--- config.mk ---
export PLATFORM = asap7
export DESIGN_NAME = register
export DESIGN_NICKNAME = d
export VERILOG_FILES = /design/src/rtl/register.sv
export SDC_FILE = /design/constraint.sdc
export NUM_CORES = 1
export LEC_CHECK = 0
export BUFFER_PORTS_ARGS = -buffer_cell BUFx2_ASAP7_75t_R
export CAP_MARGIN = 0
export CORE_UTILIZATION = 44
export CORNER = WC
export DETAILED_ROUTE_END_ITERATION = 10
export PLACE_DENSITY_LB_ADDON = 0.08
export SYNTH_ARGS = -nofsm -noshare
export SYNTH_HDL_FRONTEND = slang
export SYNTH_SLANG_ARGS = --single-unit
--- constraint.sdc ---
# times in ps, capacitances in fF
create_clock -name clk -period 665 [get_ports clk]
set_input_delay 99.75 -clock clk [delete_from_list [all_inputs] [get_ports clk]]
set_output_delay 99.75 -clock clk [all_outputs]
set_load 2 [all_outputs]
--- src/rtl/register.sv ---
// Small register file used as scratch storage in the accelerator datapath.
// DEPTH entries of DATA_WIDTH bits, one write port and one read port.
// Read data is registered (one cycle latency) and held while r_en is low.
// A read and write to the same address in one cycle returns the new data.
// DEPTH must equal 2**ADDR_WIDTH so every address maps to a real entry.
module register #(
    parameter int DATA_WIDTH = 8,
    parameter int ADDR_WIDTH = 2,
    parameter int DEPTH      = 2 ** ADDR_WIDTH
) (
    input  logic                  clk,
    input  logic                  rst,
    input  logic                  w_en,
    input  logic [ADDR_WIDTH-1:0] w_adr,
    input  logic [DATA_WIDTH-1:0] w_data,
    input  logic                  r_en,
    input  logic [ADDR_WIDTH-1:0] r_adr,
    output logic [DATA_WIDTH-1:0] r_data
);

    // Storage entries; reset clears every one, so they are kept as flops.
    logic [DATA_WIDTH-1:0] mem_reg [DEPTH];

    logic [DATA_WIDTH-1:0] r_data_reg;
    logic [DATA_WIDTH-1:0] r_data_next;
    logic                  collision;

    genvar gi;
    generate
        for (gi = 0; gi < DEPTH; gi++) begin : g_entry
            // Each entry clears on reset and loads w_data when addressed by an enabled write.
            always_ff @(posedge clk) begin
                if (rst) begin
                    mem_reg[gi] <= '0;
                end else if (w_en && (w_adr == ADDR_WIDTH'(gi))) begin
                    mem_reg[gi] <= w_data;
                end
            end
        end
    endgenerate

    // Same-address read and write in one cycle: forward the incoming data.
    assign collision = w_en && r_en && (w_adr == r_adr);

    // Select the next read value; hold the previous one when no read is requested.
    always_comb begin
        r_data_next = r_data_reg;
        if (r_en) begin
            if (collision) begin
                r_data_next = w_data;
            end else begin
                r_data_next = mem_reg[r_adr];
            end
        end
    end

    // Read data register; reset overrides any read requested in the same cycle.
    always_ff @(posedge clk) begin
        if (rst) begin
            r_data_reg <= '0;
        end else begin
            r_data_reg <= r_data_next;
        end
    end

    assign r_data = r_data_reg;

endmodule

--- asap7_excerpts/config.mk ---
# Excerpt of asap7/config.mk
# A value set with ?= is a default, which the design's own settings replace.
export DONT_USE_CELLS          = *x1p*_ASAP7* *xp*_ASAP7*
export DONT_USE_CELLS          += SDF* ICG*
export MIN_ROUTING_LAYER       ?= M2
export MIN_CLK_ROUTING_LAYER   ?= M4
export MAX_ROUTING_LAYER       ?= M7
--- asap7_excerpts/tech.lef ---
# Excerpt of asap7/lef/asap7_tech_1x_201209.lef
LAYER M2
  TYPE ROUTING ;
  DIRECTION HORIZONTAL ;
  WIDTH 0.018 ;
  PITCH 0.045 0.036 ;
END M2
LAYER M3
  TYPE ROUTING ;
  DIRECTION VERTICAL ;
  PITCH 0.036 ;
  WIDTH 0.018 ;
END M3
LAYER M4
  TYPE ROUTING ;
  DIRECTION HORIZONTAL ;
  PITCH 0.048 ;
  WIDTH 0.024 ;
END M4
LAYER M5
  TYPE ROUTING ;
  DIRECTION VERTICAL ;
  PITCH 0.048 ;
  WIDTH 0.024 ;
END M5
LAYER M6
  TYPE ROUTING ;
  DIRECTION HORIZONTAL ;
  PITCH 0.064 ;
  WIDTH 0.032 ;
END M6
LAYER M7
  TYPE ROUTING ;
  DIRECTION VERTICAL ;
  PITCH 0.064 ;
  WIDTH 0.032 ;
  TYPE ROUTING ;
  DIRECTION VERTICAL ;
END M7
# Excerpt of asap7/lef/asap7sc7p5t_28_R_1x_220121a.lef
SITE asap7sc7p5t
  CLASS CORE ;
  SIZE 0.054 BY 0.270 ;
END asap7sc7p5t
--- asap7_excerpts/setRC.tcl ---
# Excerpt of asap7/setRC.tcl
# Resistance in kohm and capacitance in fF, per um of wire. Final timing uses extracted values instead.
set_layer_rc -layer M2 -resistance 4.62311E-02 -capacitance 1.84542E-01
set_layer_rc -layer M3 -resistance 3.63251E-02 -capacitance 1.53955E-01
set_layer_rc -layer M4 -resistance 2.03083E-02 -capacitance 1.89434E-01
set_layer_rc -layer M5 -resistance 1.93005E-02 -capacitance 1.71593E-01
set_layer_rc -layer M6 -resistance 1.18619E-02 -capacitance 1.76146E-01
set_layer_rc -layer M7 -resistance 1.25311E-02 -capacitance 1.47030E-01
set_wire_rc -signal -resistance 3.23151E-02 -capacitance 1.73323E-01
set_wire_rc -clock -resistance 5.13971E-02 -capacitance 1.44549E-01
--- asap7_excerpts/cells.lib ---
/* An excerpt, not the whole library; the values are those that the flow read. Cells: for some kinds
   of gate, the type with the most total area after synthesis (run 1). It also covers part of the
   worst setup path after layout (run 1). Some of that path's arcs have their delay table, in full.
   Further tables are examples, with their first few index points only. All files have the units and
   conditions of the first. Other cells, attributes and tables are omitted. */
/* asap7/lib/NLDM/asap7sc7p5t_INVBUF_RVT_SS_nldm_220122.lib.gz */
library (asap7sc7p5t_INVBUF_RVT_SS_nldm_211120) {
  delay_model : table_lookup;
  capacitive_load_unit (1,ff);
  leakage_power_unit : "1pW";
  time_unit : "1ps";
  voltage_unit : "1V";
  nom_temperature : 100;
  nom_voltage : 0.63;
  operating_conditions (PVT_0P63V_100C) {
    process : 1;
    temperature : 100;
    voltage : 0.63;
  }
  lu_table_template (delay_template_7x7_x1) {
    variable_1 : input_net_transition;
    variable_2 : total_output_net_capacitance;
  }
  cell (BUFx2_ASAP7_75t_R) {
    area : 0.0729;
    pin (Y) {
      direction : output;
      function : "A";
      timing () {
        related_pin : "A";
        timing_sense : positive_unate;
        timing_type : combinational;
        cell_fall (delay_template_7x7_x1) {
          index_1 ("5, 10, 20, 40, 80, 160, 320");
          index_2 ("1.44, 2.88, 5.76, 11.52, 23.04, 46.08, 92.16");
          values ( \
            "27.6902, 32.3373, 40.2369, 54.6986, 82.7959, 138.678, 250.223", \
            "29.3422, 33.9744, 41.8852, 56.3616, 84.4575, 140.361, 251.908", \
            "32.9584, 37.607, 45.5072, 60.0092, 88.1342, 144.035, 255.588", \
            "39.9892, 44.6455, 52.5143, 66.8659, 94.9252, 150.788, 262.339", \
            "51.0861, 56.051, 64.2226, 78.8034, 106.827, 162.144, 273.686", \
            "65.5947, 71.0918, 79.6918, 94.6481, 122.853, 178.479, 288.892", \
            "84.2326, 90.3932, 99.7744, 115.247, 143.56, 199.475, 310.949" \
          );
        }
      }
    }
    pin (A) {
      direction : input;
      capacitance : 0.5065;
    }
  }
  cell (INVx1_ASAP7_75t_R) {
    area : 0.04374;
    leakage_power () {
      value : 707.158;
    }
    pin (Y) {
      direction : output;
      function : "!A";
    }
    pin (A) {
      direction : input;
      capacitance : 0.578766;
    }
  }
}
/* asap7/lib/NLDM/asap7sc7p5t_OA_RVT_SS_nldm_211120.lib.gz */
library (asap7sc7p5t_OA_RVT_SS_nldm_211120) {
  cell (OA21x2_ASAP7_75t_R) {
    area : 0.10206;
    leakage_power () {
      value : 2495.68;
    }
    pin (Y) {
      direction : output;
      function : "(A1 * B) + (A2 * B)";
    }
    pin (A1) {
      direction : input;
      capacitance : 0.513005;
    }
    pin (A2) {
      direction : input;
      capacitance : 0.542924;
    }
    pin (B) {
      direction : input;
      capacitance : 0.531608;
    }
  }
}
/* asap7/lib/NLDM/asap7sc7p5t_SEQ_RVT_SS_nldm_220123.lib */
library (asap7sc7p5t_SEQ_RVT_SS_nldm_220123) {
  power_lut_template (passive_power_template_7x1) {
    variable_1 : input_transition_time;
  }
  cell (DFFHQNx1_ASAP7_75t_R) {
    area : 0.2916;
    leakage_power () {
      value : 3148.24;
    }
    pin (QN) {
      direction : output;
      function : "IQN";
    }
    pin (CLK) {
      direction : input;
      capacitance : 0.446638;
      internal_power () {
        when : "(!D * !QN)";
        fall_power (passive_power_template_7x1) {
          index_1 ("5, 10");
          values ( \
            "0.451302, 0.449199" \
          );
        }
      }
    }
    pin (D) {
      direction : input;
      capacitance : 0.524726;
    }
    ff (IQN,IQNN) {
      clocked_on : "CLK";
      next_state : "!D";
    }
  }
}
/* asap7/lib/NLDM/asap7sc7p5t_SIMPLE_RVT_SS_nldm_211120.lib.gz */
library (asap7sc7p5t_SIMPLE_RVT_SS_nldm_211120) {
  lu_table_template (delay_template_7x7_x1) {
    variable_1 : input_net_transition;
    variable_2 : total_output_net_capacitance;
  }
  cell (AND4x1_ASAP7_75t_R) {
    area : 0.10206;
    pin (Y) {
      direction : output;
      function : "(A * B * C * D)";
      timing () {
        related_pin : "C";
        timing_sense : positive_unate;
        timing_type : combinational;
        cell_rise (delay_template_7x7_x1) {
          index_1 ("5, 10, 20, 40, 80, 160, 320");
          index_2 ("0.72, 1.44, 2.88, 5.76, 11.52, 23.04, 46.08");
          values ( \
            "42.6925, 49.1964, 60.2025, 79.7712, 117.068, 190.849, 338.085", \
            "43.8731, 50.4085, 61.403, 80.9783, 118.27, 192.053, 339.292", \
            "45.9436, 52.4657, 63.4462, 83.0144, 120.322, 194.108, 341.348", \
            "49.8562, 56.3401, 67.2773, 86.8373, 124.142, 197.926, 345.17", \
            "56.5809, 63.245, 74.4758, 94.2059, 131.554, 205.337, 352.605", \
            "67.1989, 74.1178, 85.4863, 105.533, 143.366, 217.299, 364.518", \
            "83.2477, 90.7272, 102.639, 123.149, 161.103, 235.43, 382.97" \
          );
        }
      }
    }
    pin (A) {
      direction : input;
      capacitance : 0.553061;
    }
    pin (B) {
      direction : input;
      capacitance : 0.510941;
    }
    pin (C) {
      direction : input;
      capacitance : 0.507309;
    }
    pin (D) {
      direction : input;
      capacitance : 0.526481;
    }
  }
  cell (NAND2x1_ASAP7_75t_R) {
    area : 0.08748;
    leakage_power () {
      value : 1019.9;
    }
    pin (Y) {
      direction : output;
      function : "(!A) + (!B)";
    }
    pin (A) {
      direction : input;
      capacitance : 0.924899;
    }
    pin (B) {
      direction : input;
      capacitance : 0.924444;
    }
  }
  cell (NOR3x1_ASAP7_75t_R) {
    area : 0.16038;
    leakage_power () {
      value : 1710.42;
    }
    pin (Y) {
      direction : output;
      function : "(!A * !B * !C)";
      timing () {
        related_pin : "C";
        timing_sense : negative_unate;
        timing_type : combinational;
        cell_fall (delay_template_7x7_x1) {
          index_1 ("5, 10, 20, 40, 80, 160, 320");
          index_2 ("0.72, 1.44, 2.88, 5.76, 11.52, 23.04, 46.08");
          values ( \
            "15.7691, 19.5935, 26.9731, 41.3043, 69.4832, 125.443, 237.077", \
            "17.5891, 21.3952, 28.8048, 43.1635, 71.3573, 127.365, 238.947", \
            "21.1273, 24.9383, 32.3581, 46.7081, 74.9288, 130.758, 242.245", \
            "28.5744, 32.5892, 40.0258, 54.0007, 82.4205, 138.407, 249.68", \
            "39.6988, 45.216, 54.5485, 69.8358, 97.7624, 153.396, 264.805", \
            "55.9695, 63.5235, 76.3218, 96.8361, 129.54, 184.665, 295.663", \
            "80.6099, 90.7924, 107.354, 136.018, 179.993, 247.55, 359.533" \
          );
        }
      }
    }
    pin (A) {
      direction : input;
      capacitance : 1.23665;
    }
    pin (B) {
      direction : input;
      capacitance : 1.19875;
    }
    pin (C) {
      direction : input;
      capacitance : 1.15363;
    }
  }
}
## Word-level counts from Yosys, hierarchy flattened

Memories as Yosys holds them, arrays and structs flattened.
Index checks and enable logic that the tools add are counted.

| operators by class | value |
|---|---|
| equality and inequality tests | 4 |
| mux-type cells | 19 |
| bitwise operators | 4 |
| reductions and logical operators | 7 |

Operators with widths:

| kind | number |
|---|---|
| $mux 8 | 5 |
| $mux 1 | 14 |
| $logic_and 1x1->1 | 6 |
| $eq 2x2->1 const B | 2 |
| $or 1x1->1 | 4 |
| $eq 2x1->1 const B | 1 |
| $eq 2x2->1 | 1 |
| $logic_not 2->1 | 1 |

| word-level totals | value |
|---|---|
| bits in registers | 8 |
| bits in writable memories | 32 |
| input bits | 16 |
| memories | 1 |

Memories:

| name | depth | width | rd ports | clocked after memory_dff | wr ports | RTL line | RTL |
|---|---|---|---|---|---|---|---|
| mem_reg | 4 | 8 | 1 | 0 | 4 | 22 | `logic [DATA_WIDTH-1:0] mem_reg [DEPTH];` |

## Depth between registers and ports, before layout

Gate-level depths: netlist (run 1).

| depth | value |
|---|---|
| depth after elaboration | 6 |
| depth in mapped cells | 7 |
| gate-level depth less buffers | 4 |

## Worst setup path after synthesis (run 1)

OpenSTA, ideal clock, no wires.

| timing path | value |
|---|---|
| kind | input -> register |
| start point | in rst |
| end point | mem mem_reg[1][6] |
| arrival time | 311.9 ps |
| data required time | 636.8 ps |
| path slack | 324.9 ps |
| stages | 6 |
| buffers on the path | 3 |
| cells stage by stage | BUFx6f -> OR4x1 -> BUFx3 -> BUFx6f -> OAI21x1 -> OA21x2 |

RTL lines:

| what | RTL line | RTL |
|---|---|---|
| start: declaration | 12 | `input logic rst,` |
| end: declaration | 22 |  |

## Cells and area after synthesis (run 1), for the excerpt's cell types

Cells by type:

| cell type | number | area (sq um) |
|---|---|---|
| DFFHQNx1 | 40 | 11.664 |
| OA21x2 | 32 | 3.266 |
| NAND2x1 | 17 | 1.487 |
| NOR3x1 | 9 | 1.443 |
| INVx1 | 28 | 1.225 |
| AND4x1 | 9 | 0.919 |
| BUFx2 | 6 | 0.437 |
| types not in the excerpt (14) | 85 | 9.885 |
| all cells | 226 | 30.326 |

## Worst setup path after layout (run 1), arc by arc

With extracted wires. A load is pins plus wire; the timer also models wire resistance, so a delay can differ from the table's value at that load.

| start of the path | value |
|---|---|
| kind | input -> register |
| input arrival | 99.8 ps |

Arc by arc:

| cell type | arc | edge in and out | input wire delay (ps) | slew at the input (ps) | output load (fF) | cell delay (ps) |
|---|---|---|---|---|---|---|
| BUFx2 | A->Y | fall->fall | 0.0 | 0.1 | 11.28 | 51.7 |
| INVx5 | A->Y | fall->rise | 1.0 | 66.5 | 10.33 | 37.4 |
| AND4x1 | C->Y | rise->rise | 0.2 | 49.8 | 14.86 | 145.7 |
| NOR3x1 | C->Y | rise->fall | 3.4 | 230.2 | 0.60 | 65.3 |
| AO21x1 | B->Y | fall->fall | 0.0 | 61.4 | 0.82 | 43.9 |

| end of the path | value |
|---|---|
| arrival time | 448.6 ps |
| data required time | 740.0 ps |
| path slack | 291.5 ps |

==> summary.txt, run 1 <==
Die
  – Die Area: between 100 and 150 sq um
  – Ports: 24
  – Die width: ~10 um
  – Core area: between 60 and 70 sq um
  – Initial core utilization: roughly 45%
  – # rows: 30
  – Die height: 10.30 um

Yosys
  – Mapped Nets: roughly 240
  – Synthesized cell area: 30.33 sq um
  – Flops & latches, synth: 40
  – Synth Instances: between 200 and 250
  – Main synth FF type: DFFHQNx1
  – Yosys Warn Count: 1
  – Count leader, synth: DFFHQNx1
  – Most frequent cells after synthesis: 40 x DFFHQNx1, 32 x OA21x2, 28 x INVx1
  – Synth top area share: ~38%
  – Synth unique cells: 21
  – Share of synthesized registers carrying an async set or reset: 0%
  – Sequential cell area fraction in the yosys report: around 38%
  – Leading area contributor after synthesis: DFFHQNx1
  – Avg Inst Size Synth: ~0.13 sq um
  – Top post-synthesis cells by area: DFFHQNx1 38%, OA21x2 11%, OAI21x1 9.2%

Cells and area
  – Share of post-route cells with drive strength above 1: approximately 36%
  – Fillers: around 380
  – Final Net Count: 256
  – Antenna diodes: 0
  – End-of-flow core utilization: 48.58%
  – Flip-flop count of the largest register after layout: 32
  – Area grow syn2layout: 7.213%

Pwr
  – Switching pwr: 0.00003033 W
  – LEAKAGE: ~400 nW
  – Comb pwr share: ~17%
  – Clk network pwr share: between 20 and 30%
  – Switch share: 26.92%
  – Sequential share of power: around 56%
  – Pint: a little over 0.00008 W
  – PwrDens: around 3500 nW/um^2
  – Worst VDD drop: roughly 0.85 mV

Worst setup path
  – Crit-path max FO: 18
  – Startpoint Class: primary input
  – Worst reg2reg endpoint: r_data[3]
  – WP data required: about 740 ps
  – R2r setup slk: 397 ps
  – Worst r2r src: mem_reg[3][3]
  – Worst r2r path cells: 4
  – Critical Path End Type: flip-flop
  – CP Class: primary input to flip-flop
  – WP data arrival: between 400 and 500 ps

Routing
  – WL M4: around 28 um
  – Starting DRT DRC Count: 54
  – Final ANT Viol Nets: 0
  – First-pass DRT Iterations: 4
  – Vias: between 1500 and 2000
  – Final wirelength: approximately 530 um
  – DR WL M3: about 240 um
  – Max layer used: M5
  – M2 WL: between 200 and 300 um
  – WL/cell: between 1.5 and 2 um
  – DRC Markers: 0
  – Via-to-Cell Ratio: 6.628

Timing
  – Worst relative slew slack: a little under a fifth
  – Period utilization: between 50% and 60%
  – Worst Tran Pin Value: approximately 260 ps
  – Clock Skews: roughly 7.0 ps
  – Unrepaired setup endpoints after global routing: no
  – Fin Setup TNS: 0 ps
  – Final setup vio count: 0
  – Post-layout min period: between 300 and 400 ps
  – Slew Limit Fails: 0
  – Final Hold Fails: 0
  – Achievable Freq: 2677 MHz

Place
  – Dpl hpwl: around 380 um
  – Global placement routability congestion: 0.5249
  – Port Buffer Count: 23

Clock tree
  – TritonCTS clock tree: done
  – CTS root buf: BUFx2
  – PostCTS Resize Cnt: 0
  – Clock-pin transition on the worst setup and hold timing paths: between 60 and 70 ps
  – Htree depth: 2
  – Worst-Skew Late Latency: roughly 80 ps
  – Clock Path Buffers: 2
  – Hold Buf Count CTS: 0
  – CTS sink cnt: 40
  – Post-CTS Setup Bufs: 0
  – Num CTS Buffers: 5

Flow run
  – Max Cap Viol: 0

Worst hold path
  – Hold depth: 2
  – Hold path startpoint: w_data[7]
  – Hold crit path type: primary input to flip-flop
  – Hold-critical path endpoint: mem_reg[3][7]

GRT
  – Gr usage total: under 10%
  – Largest net degree at the start of global routing: 27
  – Vias in the first global route: ~1800
  – Remaining global-route overflow: 0
  – First-pass GRT wire length: 865 um

Run status
  – Outcome: finished clean
-- stage by stage --
stage / hold slack [ps] / setup slack (ps) / instance area (sq um) / total power, W / std cells
2_1_floorplan: 96.19 / 324.9 / 30.33 / 0.00008094 / 226
3_3_place_gp: 99.29 / 210.5 / 31.80 / 0.00008435 / 293
3_5_place_dp: 99.97 / 207.1 / 31.80 / 0.00008440 / 293
4_1_cts: 49.88 / 294.9 / 32.51 / 0.0001138 / 301
5_1_grt: 47.99 / 284.6 / 32.51 / 0.0001159 / 301
6_report: 52.02 / 291.5 / 32.51 / 0.0001127 / 301
-- how the worst max path moves through the flow --
stage                     from            end  slack, ps  cells past startpoint
final                      rst  mem_reg[3][4]        291                      5
after global routing       rst  mem_reg[3][2]        285                      5
after CTS                  rst  mem_reg[3][4]        295                      5
after detailed placement   rst  mem_reg[3][4]        207                      5
after global placement     rst  mem_reg[3][4]        211                      5
after floorplan            rst  mem_reg[1][6]        325                      6
-- kinds of logic after synthesis --
group | synth area share (%)
xor gates and xnor gates | 1.058
DFF | 38.46
buffers and inverters | 11.54
AOI/OAI and AO/OA | 32.31
and+or+nand+nor | 16.63
-- per-layer routing --
metal | up-vias | track usage, %
M1 | 811 | -
M2 | 1091 | 15.31
M3 | 79 | 11.65
M4 | 14 | 2.021
M5 | 0 | 1.791
M6 | 0 | 0
M7 | - | 0
-- power groups by stage --
stage | combinational, W | clock, W | sequential (W)
final | 0.0000193 | 0.0000309 | 0.0000625
after global routing | 0.0000204 | 0.0000327 | 0.0000628
after CTS | 0.0000195 | 0.0000318 | 0.0000625
after detailed placement | 0.0000195 | 0 | 0.0000649
after global placement | 0.0000195 | 0 | 0.0000649
after floorplan | 0.0000162 | 0 | 0.0000647
-- critical path, stage by stage --
cell	delay [ps]
BUFx2	52
INVx5	37
AND4x1	146
NOR3x1	65
AO21x1	44
-- cell usage in the layout (no fill, tap or decap), drive strengths merged --
cell	instances
AND2	1
AND4	9
AO21	8
AO221	8
BUF	33
DFFHQN	40
INV	30
NAND2	17
NOR2	8
NOR3	9
OA21	32
OA211	16
OAI21	24
OR3	1
OR4	3
XOR2	2
-- layout make-up --
type / instances / area, sq um / share of cell area (%)
clock buffers: 7 / 0.6415 / 1.973
well taps: 60 / 1.750 / 5.381
multi-input cells: 138 / 15.16 / 46.64
repair buffers: 26 / 1.895 / 5.830
clock inverters: 1 / 0.07290 / 0.2242
flip-flops and latches: 40 / 11.66 / 35.87
inverters: 29 / 1.327 / 4.081
(Power assumes the default switching activity.)
==> run 2, diff against run 1 <==
- clock period: 665 -> 311 ps (I/O delays scaled with it)
==> summary.txt, run 2 (synthesis gave the netlist of run 1 again) <==
Routing
  – WL M4: 29 um (+3.6%)
  – Final ANT Viol Nets: 0 (unchanged)
  – Final wirelength: 560 um (+5.3%)
  – Starting DRT DRC Count: 40 (-26%)
  – Via-to-Cell Ratio: 6.464 (-2.5%)
  – WL/cell: 1.767 um (about the same)
  – M2 WL: 245 um (-2.0%)
  – DR WL M3: 269 um (+13%)
  – DRC Markers: 0 (unchanged)
  – Vias: 2049 (+2.7%)
  – First-pass DRT Iterations: 3 (-1)

Die
  – Die height: 10.30 um (unchanged)
  – Die width: 10.30 um (unchanged)
  – Ports: 24 (unchanged)
  – Core area: 66.92 sq um (unchanged)
  – Initial core utilization: 45.32% (unchanged)
  – Die Area: 106.1 sq um (unchanged)
  – # rows: 30 (unchanged)

Cells and area
  – Antenna diodes: 0 (unchanged)
  – Commonest non-fill, non-tap cell in the layout: BUFx2
  – Flip-flop count of the largest register after layout: 32 (unchanged)
  – Design area: 34.23 sq um (+5.3%)
  – Area grow syn2layout: 12.89%
  – Final Net Count: 272 (+6.3%)
  – Share of post-route cells with drive strength above 1: 40.08% (+4.0 points)
  – Most frequent cells in the layout: 41 x BUFx2, 40 x DFFHQNx1, 32 x OA21x2

Place
  – Dpl hpwl: 392.1 um (+4.0%)
  – Global placement routability congestion: 0.5530 (+5.4%)
  – Port Buffer Count: 23 (unchanged)
  – Post-DP Area: 32.76 sq um (+3.0%)

Pwr
  – LEAKAGE: 434.1 nW (+8.9%)
  – Comb pwr share: 16.9% (-0.2 points)
  – Switching pwr: 0.00006585 W (+120%)
  – Switch share: 25.83% (-1.1 points)
  – Sequential share of power: 52.5% (-3.0 points)
  – Worst VDD drop: 1.840 mV (+120%)
  – PwrDens: 7446 nW/um^2 (+110%)
  – Clk network pwr share: 30.6% (+3.2 points)
  – Pint: 0.0001886 W (+130%)

Worst setup path
  – WP data arrival: 233 ps (-215 ps)
  – Slowest cell on crit path: DFFHQNx1
  – Critical path buffers and inverters: 2 (unchanged)
  – CP Class: flip-flop to output pin
  – Crit-path max FO: 2 (-16)
  – Cell Chain, Critical Path: INVx1 > BUFx2
  – WP data required: 264 ps (-476 ps)
  – Critical Path End Type: output pin
  – Critical Path Max Stage Delay: 101 ps (-45 ps)
  – CP delay by family, top: flip-flops
  – Startpoint Class: flip-flop

Timing
  – Fin Setup TNS: 0 ps (unchanged)
  – Post-layout min period: 280.0 ps
  – Slew Limit Fails: 0 (unchanged)
  – Achievable Freq: around 3600 MHz
  – Unrepaired setup endpoints after global routing: no
  – Worst Tran Pin Value: 177.9 ps (-84.52 ps)
  – Worst relative slew slack: 44.42% (+26 points)
  – Period utilization: between 90% and 100%
  – Final Hold Fails: 0 (unchanged)
  – Final setup vio count: 0 (unchanged)
  – Clock Skews: 8.250 ps (+1.201 ps)

GRT
  – Vias in the first global route: 1865 (+3.0%)
  – First-pass GRT wire length: 881 um (+1.8%)
  – Gr usage total: 6.524% (+0.22 points)
  – Largest net degree at the start of global routing: 23 (-15%)
  – Remaining global-route overflow: 0 (unchanged)

Run status
  – Outcome: finished clean

Clock tree
  – CTS root buf: BUFx2
  – Post-CTS Setup Bufs: 0 (unchanged)
  – Htree depth: 2 (unchanged)
  – Clock-pin transition on the worst setup and hold timing paths: 60 ps (about the same)
  – TritonCTS clock tree: done
  – Num CTS Buffers: 5 (unchanged)
  – Clock Path Buffers: 2 (unchanged)
  – CTS sink cnt: 40 (unchanged)
  – Worst-Skew Late Latency: 81 ps (about the same)

Worst hold path
  – Hold crit path type: primary input to flip-flop

Flow run
  – Max Cap Viol: 0 (unchanged)
run 2: cell types whose count changed in the layout (fill, tap and decap cells not counted):
| cell | change |
|---|---|
| BUFx3 | +1 |
| BUFx4f | +1 |
| BUFx6f | +5 |
| BUFx10 | +1 |
| INVx3 | -1 |
| BUFx2 | +9 |
run 2: worst min-delay path: stages:
cell	delay, ps
BUFx2	23
BUFx2	34
AO21x1	33
run 2: per-layer routing:
layer,track usage [%],vias to the layer above,share of wire [%]
M1,-,843,-
M2,14.98,1115,44
M3,12.80,74,48
M4,1.946,17,5.2
M5,1.986,0,2.7
M6,0,0,0
M7,0,-,0
run 2: cell type report:
type	instances	area, sq um
Fill cell	385	32.69
Tap cell	60	1.750
Inverter	29	1.327
Clock buffer	8	0.8894
Sequential cell	40	11.66
Multi-Input combinational cell	138	15.16
Timing Repair Buffer	42	3.441
run 2: worst paths after layout:
check | from | endpoint | slack, ps | cells past startpoint
hold reg to reg | mem_reg[2][5] | mem_reg[2][5] | 99 | 2
hold / removal | w_data[3] | mem_reg[3][3] | 26 | 3
setup / recovery | r_data[2] | r_data[2] | 31 | 2
setup reg to reg | mem_reg[3][6] | r_data[6] | 52 | 4
run 2: stage by stage:
step | total power, W | hold WS [ps] | utilization, % | std cells | setup WS (ps)
6_report | 0.0002549 | 25.91 | 51.15 | 317 | 31.03
5_1_grt | 0.0002624 | 19.66 | 51.15 | 317 | 17.78
4_1_cts | 0.0002567 | 0.2666 | 50.94 | 315 | 27.34
3_5_place_dp | 0.0001811 | 97.57 | 48.95 | 301 | 13.49
3_3_place_gp | 0.0001809 | 96.72 | 48.95 | 301 | 14.44
2_1_floorplan | 0.0001726 | 59.38 | - | 226 | 23.97
run 2: power groups by stage:
| stage | clock, W | combinational, W | sequential, W |
|---|---|---|---|
| floorplan | 0 | 0.0000344 | 0.000138 |
| detailed placement | 0 | 0.0000422 | 0.000139 |
| global route | 0.0000825 | 0.0000456 | 0.000134 |
| global placement | 0 | 0.0000421 | 0.000139 |
| CTS | 0.0000796 | 0.0000433 | 0.000134 |
| finish | 0.0000780 | 0.0000432 | 0.000134 |
run 2: what timing repair did:
| item | 4_1_cts | 5_1_grt |
|---|---|---|
| hold buffers | 6 | 2 |
| gates resized for setup | 0 | 0 |
| hold endpoints to repair | 14 | 6 |
